<file path="src/rtl/mem_lsu_pkg.sv">
// Shared types and helpers for the MEM-stage load/store unit.
//   lsu_state_t : access FSM states
//   lsu_size_t  : decoded access size/sign
//   size_decode : size flags -> lsu_size_t (fixed priority)
//   be_gen      : byte enables for a size and address offset
package mem_lsu_pkg;

    typedef enum logic [1:0] {IDLE, REQ, RESP, DONE} lsu_state_t;
    typedef enum logic [2:0] {SZ_B, SZ_BU, SZ_H, SZ_HU, SZ_W} lsu_size_t;

    // Priority: full_word > half_word > half_wordU > byte > byteU; none = word.
    function automatic lsu_size_t size_decode(input logic b, input logic h, input logic w,
                                              input logic bu, input logic hu);
        if (w)       return SZ_W;
        else if (h)  return SZ_H;
        else if (hu) return SZ_HU;
        else if (b)  return SZ_B;
        else if (bu) return SZ_BU;
        else         return SZ_W;
    endfunction

    function automatic logic [3:0] be_gen(input lsu_size_t sz, input logic [1:0] off);
        case (sz)
            SZ_B, SZ_BU: return 4'b0001 << off;
            SZ_H, SZ_HU: return 4'b0011 << {off[1], 1'b0};
            default:     return 4'b1111;
        endcase
    endfunction

endpackage

</file>
<file path="src/rtl/lsu_align.sv">
// Combinational lane handling for the LSU.
//   st_size_i/st_off_i/st_data_i : current store size, addr[1:0], rs2 data
//   st_be_o/st_wdata_o           : byte enables, lane-replicated store data
//   ld_size_i/ld_off_i/rdata_i   : latched load size, addr[1:0], bus read data
//   ld_data_o                    : sign/zero-extended load result
module lsu_align
    import mem_lsu_pkg::*;
(
    input  lsu_size_t   st_size_i,
    input  logic [1:0]  st_off_i,
    input  logic [31:0] st_data_i,
    output logic [3:0]  st_be_o,
    output logic [31:0] st_wdata_o,
    input  lsu_size_t   ld_size_i,
    input  logic [1:0]  ld_off_i,
    input  logic [31:0] rdata_i,
    output logic [31:0] ld_data_o
);

    logic [31:0] lane;

    always_comb begin
        st_be_o = be_gen(st_size_i, st_off_i);
        case (st_size_i)
            SZ_B, SZ_BU: st_wdata_o = {4{st_data_i[7:0]}};
            SZ_H, SZ_HU: st_wdata_o = {2{st_data_i[15:0]}};
            default:     st_wdata_o = st_data_i;
        endcase
    end

    always_comb begin
        lane = rdata_i >> {ld_off_i, 3'b000};
        case (ld_size_i)
            SZ_B:    ld_data_o = {{24{lane[7]}}, lane[7:0]};
            SZ_BU:   ld_data_o = {24'b0, lane[7:0]};
            SZ_H:    ld_data_o = {{16{lane[15]}}, lane[15:0]};
            SZ_HU:   ld_data_o = {16'b0, lane[15:0]};
            default: ld_data_o = rdata_i;
        endcase
    end

endmodule

</file>
<file path="src/rtl/mem_stage_lsu.sv">
// MEM-stage load/store unit: turns the EX/MEM access request into a single
// data-memory bus transaction and stalls the pipeline until it completes.
//   MEM_clk/MEM_rst        : clock, async active-high reset
//   ALU_out_M, reg_read_data_2_M, mem_read_M, mem_write_M, size flags : request
//   stall_M                : hold pipeline while the access is in flight
//   load_data_M            : registered extended load data
//   bus_err_M              : one-cycle pulse in DONE on watchdog timeout
//   dmem_*                 : data-memory bus (req/we/addr/be/wdata out, gnt/rvalid/rdata in)
//   misalign_M             : only with MEM_MISALIGN_TRAP_EN; pulse in DONE on a
//                            misaligned half/word access, which skips the bus
module mem_stage_lsu
    import mem_lsu_pkg::*;
#(
    parameter int TIMEOUT_CYC = 255,
    parameter int TO_W        = $clog2(TIMEOUT_CYC + 1)
) (
    input  logic        MEM_clk,
    input  logic        MEM_rst,
    input  logic [31:0] ALU_out_M,
    input  logic [31:0] reg_read_data_2_M,
    input  logic        mem_read_M,
    input  logic        mem_write_M,
    input  logic        byte_M,
    input  logic        half_word_M,
    input  logic        full_word_M,
    input  logic        byteU_M,
    input  logic        half_wordU_M,
    output logic        stall_M,
    output logic [31:0] load_data_M,
    output logic        bus_err_M,
`ifdef MEM_MISALIGN_TRAP_EN
    output logic        misalign_M,
`endif
    output logic        dmem_req,
    output logic        dmem_we,
    output logic [31:0] dmem_addr,
    output logic [3:0]  dmem_be,
    output logic [31:0] dmem_wdata,
    input  logic        dmem_gnt,
    input  logic        dmem_rvalid,
    input  logic [31:0] dmem_rdata
);

    lsu_state_t      state_q;
    logic [TO_W-1:0] wd_q, wd_d;
    logic            wd_expired;
    lsu_size_t       cur_size, ld_size_q;
    logic [1:0]      ld_off_q;
    logic [3:0]      st_be;
    logic [31:0]     st_wdata, ld_ext;
    logic            access;

    assign access     = mem_read_M | mem_write_M;
    assign stall_M    = access & (state_q != DONE);
    assign cur_size   = size_decode(byte_M, half_word_M, full_word_M, byteU_M, half_wordU_M);
    assign wd_d       = wd_q + TO_W'(1);
    // Current waiting cycle is the TIMEOUT_CYC-th one with no response.
    assign wd_expired = (wd_d == TO_W'(TIMEOUT_CYC));

`ifdef MEM_MISALIGN_TRAP_EN
    logic misal;
    logic misalign_q;
    assign misal = (((cur_size == SZ_H) || (cur_size == SZ_HU)) && ALU_out_M[0]) ||
                   ((cur_size == SZ_W) && (ALU_out_M[1:0] != 2'b00));
    assign misalign_M = misalign_q;
`endif

    // Load extraction uses the size/offset latched at request time so the
    // result is independent of whatever sits on the EX/MEM inputs later.
    lsu_align u_align (
        .st_size_i  (cur_size),
        .st_off_i   (ALU_out_M[1:0]),
        .st_data_i  (reg_read_data_2_M),
        .st_be_o    (st_be),
        .st_wdata_o (st_wdata),
        .ld_size_i  (ld_size_q),
        .ld_off_i   (ld_off_q),
        .rdata_i    (dmem_rdata),
        .ld_data_o  (ld_ext)
    );

    always_ff @(posedge MEM_clk or posedge MEM_rst) begin
        if (MEM_rst) begin
            state_q     <= IDLE;
            wd_q        <= '0;
            ld_size_q   <= SZ_B;
            ld_off_q    <= 2'b00;
            load_data_M <= '0;
            bus_err_M   <= 1'b0;
            dmem_req    <= 1'b0;
            dmem_we     <= 1'b0;
            dmem_addr   <= '0;
            dmem_be     <= '0;
            dmem_wdata  <= '0;
`ifdef MEM_MISALIGN_TRAP_EN
            misalign_q  <= 1'b0;
`endif
        end else begin
            bus_err_M <= 1'b0;
`ifdef MEM_MISALIGN_TRAP_EN
            misalign_q <= 1'b0;
`endif
            case (state_q)
                IDLE: if (access) begin
`ifdef MEM_MISALIGN_TRAP_EN
                    if (misal) begin
                        state_q    <= DONE;
                        misalign_q <= 1'b1;
                    end else
`endif
                    begin
                        state_q    <= REQ;
                        dmem_req   <= 1'b1;
                        dmem_we    <= mem_write_M;
                        dmem_addr  <= {ALU_out_M[31:2], 2'b00};
                        dmem_be    <= st_be;
                        dmem_wdata <= st_wdata;
                        ld_size_q  <= cur_size;
                        ld_off_q   <= ALU_out_M[1:0];
                        wd_q       <= '0;
                    end
                end
                REQ: begin
                    if (dmem_gnt) begin
                        dmem_req <= 1'b0;
                        wd_q     <= '0;
                        state_q  <= dmem_we ? DONE : RESP;
                    end else if (wd_expired) begin
                        dmem_req  <= 1'b0;
                        bus_err_M <= 1'b1;
                        state_q   <= DONE;
                        if (!dmem_we) load_data_M <= '0;
                    end else begin
                        wd_q <= wd_d;
                    end
                end
                RESP: begin
                    if (dmem_rvalid) begin
                        load_data_M <= ld_ext;
                        state_q     <= DONE;
                    end else if (wd_expired) begin
                        load_data_M <= '0;
                        bus_err_M   <= 1'b1;
                        state_q     <= DONE;
                    end else begin
                        wd_q <= wd_d;
                    end
                end
                DONE:    state_q <= IDLE;
                default: state_q <= IDLE;
            endcase
        end
    end

endmodule

</file>
<file path="config.mk">
export PLATFORM = ihp-sg13g2
export DESIGN_NAME = mem_stage_lsu
export DESIGN_NICKNAME = d
export VERILOG_FILES = /design/src/rtl/mem_lsu_pkg.sv /design/src/rtl/lsu_align.sv /design/src/rtl/mem_stage_lsu.sv
export SDC_FILE = /design/constraint.sdc
export NUM_CORES = 1
export LEC_CHECK = 0
export BUFFER_PORTS_ARGS = -buffer_cell sg13g2_buf_2
export CAP_MARGIN = 5
export CORE_ASPECT_RATIO = 1.25
export CORE_UTILIZATION = 45
export CTS_CLUSTER_DIAMETER = 40
export DETAILED_ROUTE_END_ITERATION = 8
export PLACE_DENSITY = 0.72
export SLEW_MARGIN = 40
export SYNTH_ARGS = -nofsm -noshare
export SYNTH_HDL_FRONTEND = slang
export SYNTH_SLANG_ARGS = --single-unit
</file>
<file path="constraint.sdc">
create_clock -name MEM_clk -period 3.9 [get_ports MEM_clk]
set_clock_uncertainty 0.1 [all_clocks]
set_input_delay 0.78 -clock MEM_clk [delete_from_list [all_inputs] [get_ports MEM_clk]]
set_output_delay 0.78 -clock MEM_clk [all_outputs]
set_load 0.005 [all_outputs]
</file>
Word level (Yosys, flattened, before mapping)
Cells that the tools add are included.

storage, ports and cells
  bits in registers = 116
  output and inout port bits = 104
  logic and storage cells = 80

cells by class
  $add $sub $neg = 1
  equality and inequality tests = 18
  shifts and indexed selects = 3
  mux-type cells = 33
  bitwise gates (word level) = 2
  reductions and logical operators = 12

operator list
  cell                                                  number
  two-way mux 32 bit                                    5
  one-hot mux 32 bit (2 select lines)                   2
  one-hot mux 32 bit (4 select lines)                   1
  two-way mux 8 bit                                     4
  right shift 32 x 5 -> 16 bit                          1
  one-hot mux 8 bit (3 select lines)                    1
  two-way mux 3 bit                                     5
  equality test 3 x 2 -> 1 bit (second input constant)  4
  != test 2 bit (second input constant)                 6
  adder 8 x 1 -> 8 bit (second input constant)          1
  equality test 8 bit (second input constant)           1
  two-way mux 2 bit                                     4
  one-hot mux 2 bit (4 select lines)                    1
  one-hot mux 4 bit (2 select lines)                    1
  two-way mux 1 bit                                     7
  equality test 3 x 1 -> 1 bit (second input constant)  2
  zero test 3 bit                                       2
  != test 3 bit (second input constant)                 2
  AND reduction 3 bit                                   2
  AND reduction 5 bit                                   1
  equality test 2 bit (second input constant)           2
  one-hot mux 1 bit (2 select lines)                    2
  nonzero test 2 bit                                    2
  OR reduction 2 bit                                    2
  8 further kinds                                       8

Logic depth before layout (Yosys ltp)
  depth after elaboration = 8
  mapped depth = 7

Cells and area by module
A second synthesis with hierarchy kept.

second synthesis, totals
  cell total of the unflattened synthesis = 600
  area total of the unflattened synthesis = 11202.3 um^2

modules (own cells, without submodules)
  module         instances  cells each  area an instance (um^2)  sequential area each (um^2)
  mem_stage_lsu  1          425         9121.5                   5682.7
  lsu_align      1          175         2080.8                   0.0

Least setup slack after synthesis
Ideal clock, no wire load.

  path kind = input-to-output
  start = input port mem_read_M
  end = output port stall_M
  arrival time = 0.939 ns
  data required time = 3.020 ns
  setup slack = 2.081 ns
  cell stages on the path = 2
  buffers on the path = 0
  path through = nor2_1 -> a21oi_1

between the ends
  cells in the longest elaborated chain, start to end = 2

RTL lines
  what                RTL line             RTL
  start: declaration  mem_stage_lsu.sv:21  input logic mem_read_M,
  bitwise OR 1 bit    mem_stage_lsu.sv:53  assign access = mem_read_M | mem_write_M;
  bitwise AND 1 bit   mem_stage_lsu.sv:54  assign stall_M = access & (state_q != DONE);
  end: declaration    mem_stage_lsu.sv:28  output logic stall_M,

No other way between the ends.

Worst setup path after layout
Same ends and word-level chain as after synthesis.

==> impl_metrics.tcl <==
set metrics [dict create \
    die_width_um 174.1 \
    vdd_drop_max_v 0.01241 \
    power_density_nw_per_um2 401.4 \
    hp-start "dmem_be[0]$_DFFE_PP0P_" \
    synth_area_um2 10890 \
    wl_metal2_mm 13.73 \
    drive_gt1_share_pct 29.79 \
    cts_setup_buffers 0 \
    failed_checks "fanout limit" \
    synthTopCellsByCount "116 x dfrbpq_1, 64 x mux2_1, 48 x nand2_1" \
    antenna_cells 0 \
    status "finished, violations left" \
    grt_max_degree 17 \
    path_class "input port to output port" \
    finalWorstSetupSlack_ps 1824 \
    cts_tree "done" \
    min_delay_path_depth 1 \
    first_iter_violations 376 \
    n_tap_cell 0 \
    synth_top_area_cell "dfrbpq_1" \
    die_y_um 208.9 \
    setup-violations-final 0 \
    route.detailed.drc 0 \
    dieArea_um2 36380 \
    cp_slowest_stage_delay_ps 170 \
    crit_required_ps 3020 \
    drv_cap 0 \
    rows 45 \
    track_usage_pct 9.484 \
    worstHoldPathType "flop to flop" \
    fin_crit_ps 2076 \
    seq_area_frac_synth_pct 52.19 \
    ctsRootBufferMaster "buf_8" \
    numCtsBuffers 49 \
    syn_inst 594 \
    area.sequential_um2 5683 \
    place_ws_ps 1728 \
    grt_pass1_vias 5651 \
    slew_headroom_pct 84.92 \
    worstPathArrival_ps 1200 \
    synth_cell_type_count 32 \
    worst_path_most_repeated_cell "buf_2" \
    top_layer_used "Metal5" \
    hpwlAfterDp_mm 20.85 \
    vias 5327 \
    routed_wl_mm 25.80 \
    portBuffers 208 \
    crit_fanout 4 \
    core_area_um2 23600 \
    nets 973 \
    yosys_warnings 1 \
    setup-tns-final_ps 0 \
    wl_metal3_mm 11.46 \
    clk_latency_ps 360 \
    gp_congestion 0.6124 \
    ant_nets 0 \
    cts-resized-gates 0 \
    fill_cells 1194 \
    synth_seq_cells 116 \
    min_period_over_period_pct 53.23 \
    synth_top_area_share_pct 52.19 \
    tightest_slew_ps 378.1 \
    syn2layout_area_growth_pct 31.28 \
    r2r_cells 6 \
    p_leak_uw 0.6969 \
    r2r-start "state_q[0]$_DFFE_PP0P_" \
    final-max-slew-violation-count 0 \
    grt_pass1_wl_mm 39.54 \
    crit_slowest_cell "nor2_1" \
    synthTopCellsByArea "dfrbpq_1 52%, mux2_1 11%, nand3b_1 4.1%" \
    crit_start "mem_read_M" \
    io_pins 211 \
    cts_hold_buffers 0 \
    viasPerCell 6.081 \
    synth_flop_cell "dfrbpq_1" \
    cp_cell_sequence "buf_2 > nor2_1 > a21oi_1 > buf_2" \
    first_pass_iters 4 \
    h-tree-depth 5 \
    initial_utilization_pct 46.14 \
    cts_num_sinks 116 \
    clock_path_buffers 3 \
    antenna_found_initial 0 \
    yosysMostFrequentCell "dfrbpq_1" \
    endpoint_kind "output port" \
    multiInputGateArea_um2 4521 \
    fmax_ghz 0.4817 \
    drv_fanout 1 \
    post_synth.cell_area_avg_um2 18.33 \
    rsz0062_at_grt "no" \
    post_drt_wl_per_cell_um 29.46 \
    grt_overflow 0 \
    finalHoldViolations 0 \
    path_clk_slew_ps 20 \
    wl_metal4_um 604 \
    start_kind "input port" \
]
-- worst max-delay path, delay by kind of cell --
kind | cells | cell delay (ps)
AND/OR/NAND/NOR | 1 | 170
AO/OA/AOI/OAI | 1 | 70
buffers and inverters | 2 | 180
-- report_power, final --
part           internal, µW  switching (µW)
logic                   779             696
clock network          1220             470
registers              2360             214
-- flip-flops by register name, indices dropped and copies added, names as in the netlist --
name / count
dmem_we: 1
ld_size_q: 3
ld_off_q: 2
load_data_M: 32
dmem_req: 1
bus_err_M: 1
dmem_addr: 30
state_q: 2
dmem_be: 4
wd_q: 8
dmem_wdata: 32
-- routing by layer --
layer,vias up,global-route usage (%)
Metal3,129,14.87
Metal5,-,0
Metal4,2,0.06150
Metal2,2472,24.01
Metal1,2724,-
-- worst paths after layout --
path,endpoint,slack (ps)
max,stall_M,1820
min reg2reg,dmem_be[0]$_DFFE_PP0P_,210
min,dmem_be[0]$_DFFE_PP0P_,210
max reg2reg,dmem_addr[2]$_DFFE_PP0P_,2190
min in group asynchronous,dmem_addr[20]$_DFFE_PP0P_,670
max in group asynchronous,dmem_addr[2]$_DFFE_PP0P_,2190
-- cell usage in the layout, fill, tap and decap left out, types with 4 or more instances in the layout --
cell,Yosys,routed
nor3_1,8,8
or2_1,4,4
o21ai_1,26,26
nand2_1,48,48
a21o_1,29,29
a22oi_1,4,4
nor2_1,24,24
nand3b_1,35,35
and2_1,24,24
a221oi_1,16,16
dfrbpq_1,116,116
buf_1,29,65
or3_1,17,17
a21oi_1,39,39
nand2b_1,6,6
inv_1,27,39
mux2_1,64,64
buf_16,1,16
buf_2,16,208
buf_8,3,33
nand3_1,36,36
-- kinds of logic (layout without fill, tap and decap cells) --
family,after synthesis,in the layout,share of synthesized area (%)
AOI/OAI and AO/OA,114,114,11.33
buffers and inverters,80,361,6.216
DFF,116,116,52.19
muxes,65,65,11.01
other,1,2,0.06666
and+or+nand+nor,218,218,19.18
-- final cells by class --
class,instances,share of cell area [%]
Tie cell,2,0.1015
Inverter,27,1.028
Clock buffer,49,10.52
Timing Repair Buffer,273,16.50
Clock inverter,12,0.4570
Sequential cell,116,39.76
Multi-Input combinational cell,397,31.63
-- stage by stage --
| stage | cells | area, µm² | util, % | power, µW | hold WS [ps] |
|---|---|---|---|---|---|
| 4_1_cts | 876 | 14290 | 60.58 | 5763 | 211.1 |
| 2_1_floorplan | 595 | 10900 | - | 3432 | 198.7 |
| 3_3_place_gp | 815 | 12720 | 53.93 | 4014 | 201.2 |
| 6_report | 876 | 14290 | 60.58 | 5737 | 210.5 |
| 5_1_grt | 876 | 14290 | 60.58 | 6001 | 222.8 |
| 3_5_place_dp | 815 | 12720 | 53.93 | 4058 | 204.9 |
(Power assumes the default switching activity.)
